==> config.mk <==
export PLATFORM = asap7
export DESIGN_NAME = mult_sequencer_gen
export DESIGN_NICKNAME = d
export VERILOG_FILES = /design/src/rtl/mult_sequencer_gen.sv
export SDC_FILE = /design/constraint.sdc
export NUM_CORES = 1
export LEC_CHECK = 0
export BUFFER_PORTS_ARGS = -buffer_cell BUFx2_ASAP7_75t_R
export CORE_MARGIN = 1.5
export CORE_UTILIZATION = 40
export CORNER = TC
export DETAILED_ROUTE_END_ITERATION = 10
export GPL_TIMING_DRIVEN = 0
export PLACE_DENSITY = 0.74
export SYNTH_ARGS = -nofsm -noshare
export SYNTH_HDL_FRONTEND = slang
export SYNTH_SLANG_ARGS = --single-unit
==> constraint.sdc <==
# times in ps, capacitances in fF
create_clock -name clock -period 210 [get_ports clock]
set_input_delay 10.5 -clock clock [delete_from_list [all_inputs] [get_ports clock]]
set_output_delay 10.5 -clock clock [all_outputs]
set_load 1 [all_outputs]
==> src/rtl/mult_sequencer_gen.sv <==
// Control sequencer for an n-bit iterative multiplier: issues one datapath
// command per cycle in unsigned add-shift or signed radix-2 Booth mode.
module mult_sequencer_gen #(
  parameter int n = 8,
  localparam int CW = $clog2(n + 1)
) (
  input  logic          clock,
  input  logic          reset,
  input  logic          start,
  input  logic          signed_mode,
  input  logic          Q0,
  input  logic          Qm1,
  output logic          load,
  output logic          add_shift,
  output logic          sub_shift,
  output logic          shift,
  output logic          ready,
  output logic          busy,
  output logic          done,
  output logic          mode_q,
  output logic [CW-1:0] count
);

  typedef enum logic [1:0] {IDLE, LOAD, EVAL, DONE} state_t;

  state_t state;

  always_ff @(posedge clock) begin
    if (reset) begin
      state  <= IDLE;
      count  <= '0;
      mode_q <= 1'b0;
      done   <= 1'b0;
    end else begin
      done <= 1'b0;
      unique case (state)
        IDLE: begin
          if (start) begin
            state  <= LOAD;
            mode_q <= signed_mode;
          end
        end
        LOAD: begin
          state <= EVAL;
          count <= CW'(n);
        end
        EVAL: begin
          count <= count - CW'(1);
          // count reaches 0 together with the last op, so it never wraps
          if (count == CW'(1)) begin
            state <= DONE;
            done  <= 1'b1;
          end
        end
        DONE: begin
          // start must be seen low before another multiply can begin
          if (!start) state <= IDLE;
        end
      endcase
    end
  end

  // Commands: load is Moore in LOAD, EVAL ops follow the live Q0/Qm1 bits
  always_comb begin
    load      = 1'b0;
    add_shift = 1'b0;
    sub_shift = 1'b0;
    shift     = 1'b0;
    case (state)
      LOAD: load = 1'b1;
      EVAL: begin
        if (mode_q) begin
          case ({Q0, Qm1})
            2'b10:   sub_shift = 1'b1;
            2'b01:   add_shift = 1'b1;
            default: shift     = 1'b1;
          endcase
        end else if (Q0) begin
          add_shift = 1'b1;
        end else begin
          shift = 1'b1;
        end
      end
      default: ;
    endcase
  end

  assign ready = (state == IDLE) || (state == DONE);
  assign busy  = (state == LOAD) || (state == EVAL);

endmodule
# Word-level counts from Yosys, hierarchy flattened
# Cells that the tools add are included.
# word_totals
reg_bits,8
in_bits,6
# op_classes
addsub,1
eq_ne,9
n_mux,18
bitwise,1
n_reduce_logical,8
# ops
op,n
1-bit two-way mux,13
2-bit one-hot mux with 4 select lines,1
4-bit one-hot mux with 2 select lines,1
2-bit equality test (second input constant),3
2-bit two-way mux,3
2-bit != test (second input constant),3
2-bit by 1-bit equality test with 1-bit output (second input constant),2
4-bit by 1-bit equality test with 1-bit output (second input constant),1
2-bit OR reduction,2
4-bit by 1-bit subtractor with 4-bit output (second input constant),1
3-bit AND reduction,1
2-bit zero test,1
1-bit logical OR,2
2-bit AND reduction,1
2-bit nonzero test,1
1-bit NOT,1

# Logic depth before layout (Yosys ltp)
# Gate-level depths: netlist of run 1.
# depth
depth_word,5
ltp_mapped,5
mapped_depth_nobuf,4

# Worst setup path before layout of run 1
# No wires, ideal clock.
# synth_timing
path_type,reg2reg
startpoint,register state[1]
endpoint,register state[0]
setup_ps,15.0
t_arrival_ps,172.1
t_required_ps,195.0
path_slack_ps,23.0
path_stages_with_launch,6
n_path_buf,1
synth_period_minus_slack_ps,187.0
path_cell_list,DFFHQNx1 -> BUFx12f -> INVx8 -> AND2x4 -> AND5x2 -> OR2x6
# synth_between
elab_chain_len,3
# synth_rtl
element,line,source
from (decl),26,state_t state;
from (signal assigned),30,state <= IDLE;
from (signal assigned),39,state <= LOAD;
from (signal assigned),44,state <= EVAL;
2-bit equality test / 2-bit zero test (equally long branches),36,unique case (state)
2-bit != test (no source line),-,
3-bit AND reduction (no source line),-,
# Several ways; a longest one is shown, not always the timed one.
# A chain may end at the register's enable or synchronous reset.

# Final worst setup path of run 1
# layout_timing
startpoint,register state[1]
endpoint,output port sub_shift
# layout_between
elab_chain_len,2
# layout_rtl
element,line,source
2-bit equality test,69,case (state)
1-bit two-way mux,69,
to (decl),15,"output logic sub_shift,"
# No other way between the ends.

==> out/results.ini, run 1 <==
[drt]
wl_per_cell_um = 1.31
drt_iter0_drc = 14
drc_errors = 0
vias_per_cell = 5.31
antenna_left = 0
dr.pass1.iters = 2
wl_um = 149
vias = 605

[power]
swShare_pct = 30.5
ir_worst_vdd_mv = 2.68
power.switching_mw = 0.0419
p_per_area_nw_per_um2 = 13300
seqPwrFrac_pct = 41.7
clkPwrFrac_pct = 22.0
intPower_mw = 0.0954
p_leak_nw = 9.77
power.total_mw = 0.137
pwr-share-comb_pct = 36.3

[worst_setup_path]
cp.required_ps = 200
r2r-end = state[0]
criticalPathCategory = flop to output port
end_kind = output port
r2r_slack_ps = 7
timing.rr.start = state[1]
cp_max_fo = 4
worstPathArrival_ps = 202
worstSetupStartpointType = flop
ff2ff_path_depth = 6

[clock_network]
cts_buffers = 3
h-tree-depth = 1
numClockSinks = 8
path_clk_slew_ps = 16
root_buffer = BUFx2
clk_latency_ps = 37
ctsHoldBuffers = 0
clockBufferDepth = 2
cts_tree = done

[placement]
place_area_um2 = 9.62
io_buffer_count = 17
dpl_worst_slack_ps = 17.2
gp_congestion = 0.501
place_hpwl_um = 113

[yosys]
ys_seq_area_share_pct = 31.1
ys_types = 25
syn_inst = 60
synth-warning-count = 1
syn_area_um2 = 7.51
synth_largest_area_cell = DFFHQNx1
synth.top_cell.area_share_pct = 31.1
ys_seq_elements = 8
synth_ff_type = DFFHQNx1
async_flop_share_pct = 0
syn_nets = 66
synth_area_leaders = DFFHQNx1, AND3x1, INVx1
syn_area_per_cell_um2 = 0.125

[min_path]
hold_depth = 3
hp-start = reset
holdPathEnd = count[3]
hold_path.class = input pin to flop

[grt]
grt_max_degree = 11
track_usage_pct = 3.62
first_global_vias = 592
gr-total-overflow = 0
grt_pass1_wl_um = 235

[layout]
fillers = 102
drive_above_1_share_pct = 52.4
num-nets-final = 92
diodes = 0
postLayoutCoreUtil_pct = 59.2
syn_to_final_growth_pct = 37.9
layout_common_cells = BUFx2, INVx1, DFFHQNx1
final_common_cell = BUFx2
final_area_um2 = 10.4

[floorplan]
ioPinCount = 18
die_h_um = 7.33
die-area_um2 = 53.8
row_count = 15
die_w_um = 7.33
initial_core_util_pct = 42.9
core_area_um2 = 17.5

[timing]
rsz0062_at_grt = true
skew_ps = 1.63
period_minus_slack_ps = 212
fin_hold_ws_ps = 6.07
relSlewSlack_pct = 81.0
final_max_slew_viol_count = 0
layout_setup_ws_ps = -2.23
hold_viol = 0
max_freq_ghz = 4.71
setup_viol = 1
tightest_slew_ps = 60.7
fin_crit_sh_pct = 101

[flow_run]
maxCapViolCount = 0

[run_status]
status = finished with violations
violations = setup timing

## cells by family after synthesis
kind of cell / share of synthesized area [%]
compound gates: 15.1
xor+xnor: 4.27
buf+inv: 14.8
flops: 31.1
simple gates: 34.8
## final cells by class
class                      instances  area [um2]  area share, %
inverter                          14       0.729           7.04
timing repair buffer              21        1.60           15.5
sequential                         8        2.33           22.5
multi-input combinational         36        4.24           41.0
clock buffer                       3       0.219           2.11
buffer                             2       0.350           3.38
tap                               30       0.875           8.45
## critical path, cell delays in order, from the launching register on
cell and delay, ps:
DFFHQNx1 53, BUFx12 31, INVx8 7, AND2x4 18, AND4x2 35, BUFx3 18
## timing repair
item,in CTS,in global routing
gates resized for setup,2,1
setup buffers,4,0
hold endpoints to repair,0,0
setup endpoints to repair,1,2
## per-layer routing
| metal | global-route usage (%) | vias up | wire, um |
|---|---|---|---|
| M1 | - | 251 | - |
| M2 | 6.73 | 300 | 56 |
| M3 | 7.13 | 40 | 70 |
| M4 | 2.09 | 14 | 12 |
| M5 | 1.80 | 0 | 10 |
| M6 | 0 | 0 | 0 |
| M7 | 0 | - | 0 |
## cell usage after synthesis, types with 2 or more instances
cell and number:
INVx1 12, DFFHQNx1 8, AND3x1 6, AND2x2 4, OR3x1 4, OA211x2 3
AND4x1 2, AO21x1 2, NAND2x1 2, XNOR2x2 2
## how the worst max path moves through the flow
stage / from / to / slack [ps] / depth (start not counted)
finish: state[1] / sub_shift / -2 / 5
global route: state[1] / sub_shift / -6 / 5
CTS: state[1] / sub_shift / -1 / 5
detailed placement: state[0] / count[3] / 17 / 4
global placement: state[0] / count[3] / 17 / 4
floorplan: state[1] / state[0] / 23 / 5
## metrics by stage
step	setup TNS, ps	std cells
CTS	-1.41	114
floorplan	0	60
global route	-6.03	114
detailed placement	0	107
finish	-2.23	114
global placement	0	107
## flip-flops by register name, indices dropped and copies added, names as in the netlist
signal,cells
count,4
done,1
mode_q,1
state,2
## power by group through the flow
stage / Combinational, mW / Clock [mW] / Sequential [mW]
2_1_floorplan: 0.0351 / 0 / 0.0580
3_3_place_gp: 0.0463 / 0 / 0.0585
3_5_place_dp: 0.0466 / 0 / 0.0586
4_1_cts: 0.0496 / 0.0301 / 0.0569
5_1_grt: 0.0525 / 0.0317 / 0.0575
6_report: 0.0499 / 0.0302 / 0.0573
Note: power is estimated with default switching activity, not from simulation.
==> run 2: changes to the inputs <==
==> constraint.sdc (replaced) <==
# times in ps, capacitances in fF
create_clock -name clock -period 210 [get_ports clock]
set_input_delay 52.5 -clock clock [delete_from_list [all_inputs] [get_ports clock]]
set_output_delay 52.5 -clock clock [all_outputs]
set_load 1 [all_outputs]
==> out/results.ini, run 2 (synthesis results as in run 1) <==
[grt]
grt_pass1_wl_um = 235  ; unchanged
track_usage_pct = 3.62  ; unchanged
first_global_vias = 595  ; was 592
gr-total-overflow = 0  ; unchanged
grt_max_degree = 11  ; unchanged

[drt]
dr.pass1.iters = 2  ; unchanged
drc_errors = 0  ; unchanged
wl_um = 153  ; was 149 um
vias = 634  ; was 605
drt_iter0_drc = 17  ; was 14
wl_per_cell_um = 1.31  ; about the same
vias_per_cell = 5.42  ; was 5.31
antenna_left = 0  ; unchanged

[min_path]
hp-start = reset  ; unchanged
hold_depth = 3  ; unchanged
hold_path.class = input pin to flop  ; unchanged
holdPathEnd = count[3]  ; unchanged

[run_status]
status = finished with violations  ; unchanged
violations = setup timing  ; unchanged

[placement]
place_hpwl_um = 113  ; unchanged
gp_congestion = 0.501  ; unchanged
dpl_worst_slack_ps = -9.55  ; was 17.2 ps
io_buffer_count = 17  ; unchanged

[clock_network]
cts_buffers = 3  ; unchanged
cts_tree = done  ; unchanged
path_clk_slew_ps = 17  ; was 16 ps
clockBufferDepth = 2  ; unchanged
numClockSinks = 8  ; unchanged
h-tree-depth = 1  ; unchanged
ctsHoldBuffers = 0  ; unchanged
root_buffer = BUFx2  ; unchanged
clk_latency_ps = 37  ; about the same

[power]
pwr-share-comb_pct = 38.4  ; was 36.3%
intPower_mw = 0.0985  ; was 0.0954 mW
seqPwrFrac_pct = 40.2  ; was 41.7%
power.total_mw = 0.141  ; was 0.137 mW
swShare_pct = 30.3  ; was 30.5%
p_leak_nw = 10.6  ; was 9.77 nW
p_per_area_nw_per_um2 = 13200  ; was 13300 nW/um2
ir_worst_vdd_mv = 2.79  ; was 2.68 mV
clkPwrFrac_pct = 21.5  ; was 22.0%
power.switching_mw = 0.0428  ; was 0.0419 mW

[timing]
relSlewSlack_pct = 80.6  ; was 81.0%
tightest_slew_ps = 62.1  ; was 60.7 ps
layout_setup_ws_ps = -43.9  ; was -2.23 ps
rsz0062_at_grt = true  ; unchanged
max_freq_ghz = 3.94  ; was 4.71 GHz
fin_crit_sh_pct = 121  ; was 101%
hold_viol = 0  ; unchanged
skew_ps = 2.23  ; was 1.63 ps
setup_viol = 7  ; was 1
final_max_slew_viol_count = 0  ; unchanged
period_minus_slack_ps = 254  ; was 212 ps
fin_hold_ws_ps = 48.4  ; was 6.07 ps

[flow_run]
maxCapViolCount = 0  ; unchanged

[floorplan]
core_area_um2 = 17.5  ; unchanged
die_h_um = 7.33  ; unchanged
ioPinCount = 18  ; unchanged
row_count = 15  ; unchanged
initial_core_util_pct = 42.9  ; unchanged
die_w_um = 7.33  ; unchanged
die-area_um2 = 53.8  ; unchanged

[layout]
drive_above_1_share_pct = 54.0  ; was 52.4%
reg_top3 = count: 4 flops, state: 2 flops  ; unchanged
layout_common_cells = BUFx2, INVx1, BUFx3  ; was BUFx2, INVx1, DFFHQNx1
regMostFlops = count  ; unchanged
num-nets-final = 95  ; was 92
diodes = 0  ; unchanged
final_common_cell = BUFx2  ; unchanged
postLayoutCoreUtil_pct = 61.2  ; was 59.2%
largest_reg_flops = 4  ; unchanged
syn_to_final_growth_pct = 42.5  ; was 37.9%

[worst_setup_path]
worstPathArrival_ps = 201  ; was 202 ps
end_kind = output port  ; unchanged
criticalPathCategory = flop to output port  ; unchanged
ff2ff_path_depth = 6  ; unchanged
cp_max_fo = 4  ; unchanged
r2r_slack_ps = 6  ; was 7 ps
worstSetupStartpointType = flop  ; unchanged
r2r-end = count[3]  ; was state[0]
timing.rr.start = state[1]  ; unchanged
cp.required_ps = 158  ; was 200 ps

run 2: cell types whose count changed in the layout (fill, tap and decap cells not counted):
cell | before | now
BUFx2 | 19 | 15
BUFx3 | 5 | 12
BUFx4f | 1 | 0
BUFx6f | 0 | 1
run 2: cell type report:
type / count / area (um2)
buffer: 1 / 0.233
clock buffer: 3 / 0.219
fill: 100 / 6.79
inverter: 14 / 0.729
multi-input combinational: 36 / 4.24
sequential: 8 / 2.33
tap: 30 / 0.875
timing repair buffer: 25 / 2.07
run 2: power by group through the flow:
stage | logic (mW) | clock network, mW | registers (mW)
2_1_floorplan | 0.0351 | 0 | 0.0580
3_3_place_gp | 0.0463 | 0 | 0.0585
3_5_place_dp | 0.0466 | 0 | 0.0586
4_1_cts | 0.0507 | 0.0301 | 0.0569
5_1_grt | 0.0569 | 0.0317 | 0.0570
6_report | 0.0542 | 0.0303 | 0.0568
run 2: how the worst max path moves through the flow:
stage              from        end  slack (ps)
2_1_floorplan  state[1]  sub_shift          13
3_3_place_gp   state[1]  sub_shift          -9
3_5_place_dp   state[1]  sub_shift         -10
4_1_cts        state[1]  sub_shift         -43
5_1_grt        state[1]  sub_shift         -48
6_report       state[1]  sub_shift         -44
run 2: metal layers:
layer / up-vias / track usage [%] / part of all wire, % / wire length (um)
M1: 257 / - / - / -
M2: 316 / 6.66 / 37 / 57
M3: 47 / 7.19 / 46 / 71
M4: 14 / 2.09 / 9.2 / 14
M5: 0 / 1.80 / 6.5 / 10
M6: 0 / 0 / 0 / 0
M7: - / 0 / 0 / 0
run 2: repair_timing:
item,CTS,global route
resized for setup,6,3
setup buffers,4,4
endpoints found under the setup margin,6,9
pin swaps,1,0
run 2: critical path, stage by stage (launching register included):
cell      delay (ps)
DFFHQNx1          53
BUFx12            31
INVx8              7
AND2x4            18
AND4x2            35
BUFx3             18
run 2: per-stage QoR:
step                cells  area, um2  TNS [ps]
finish                117       10.7      -205
global route          117       10.7      -235
CTS                   114       10.2      -174
detailed placement    107       9.62     -9.55
global placement      107       9.62     -8.84
floorplan              60       7.51         0
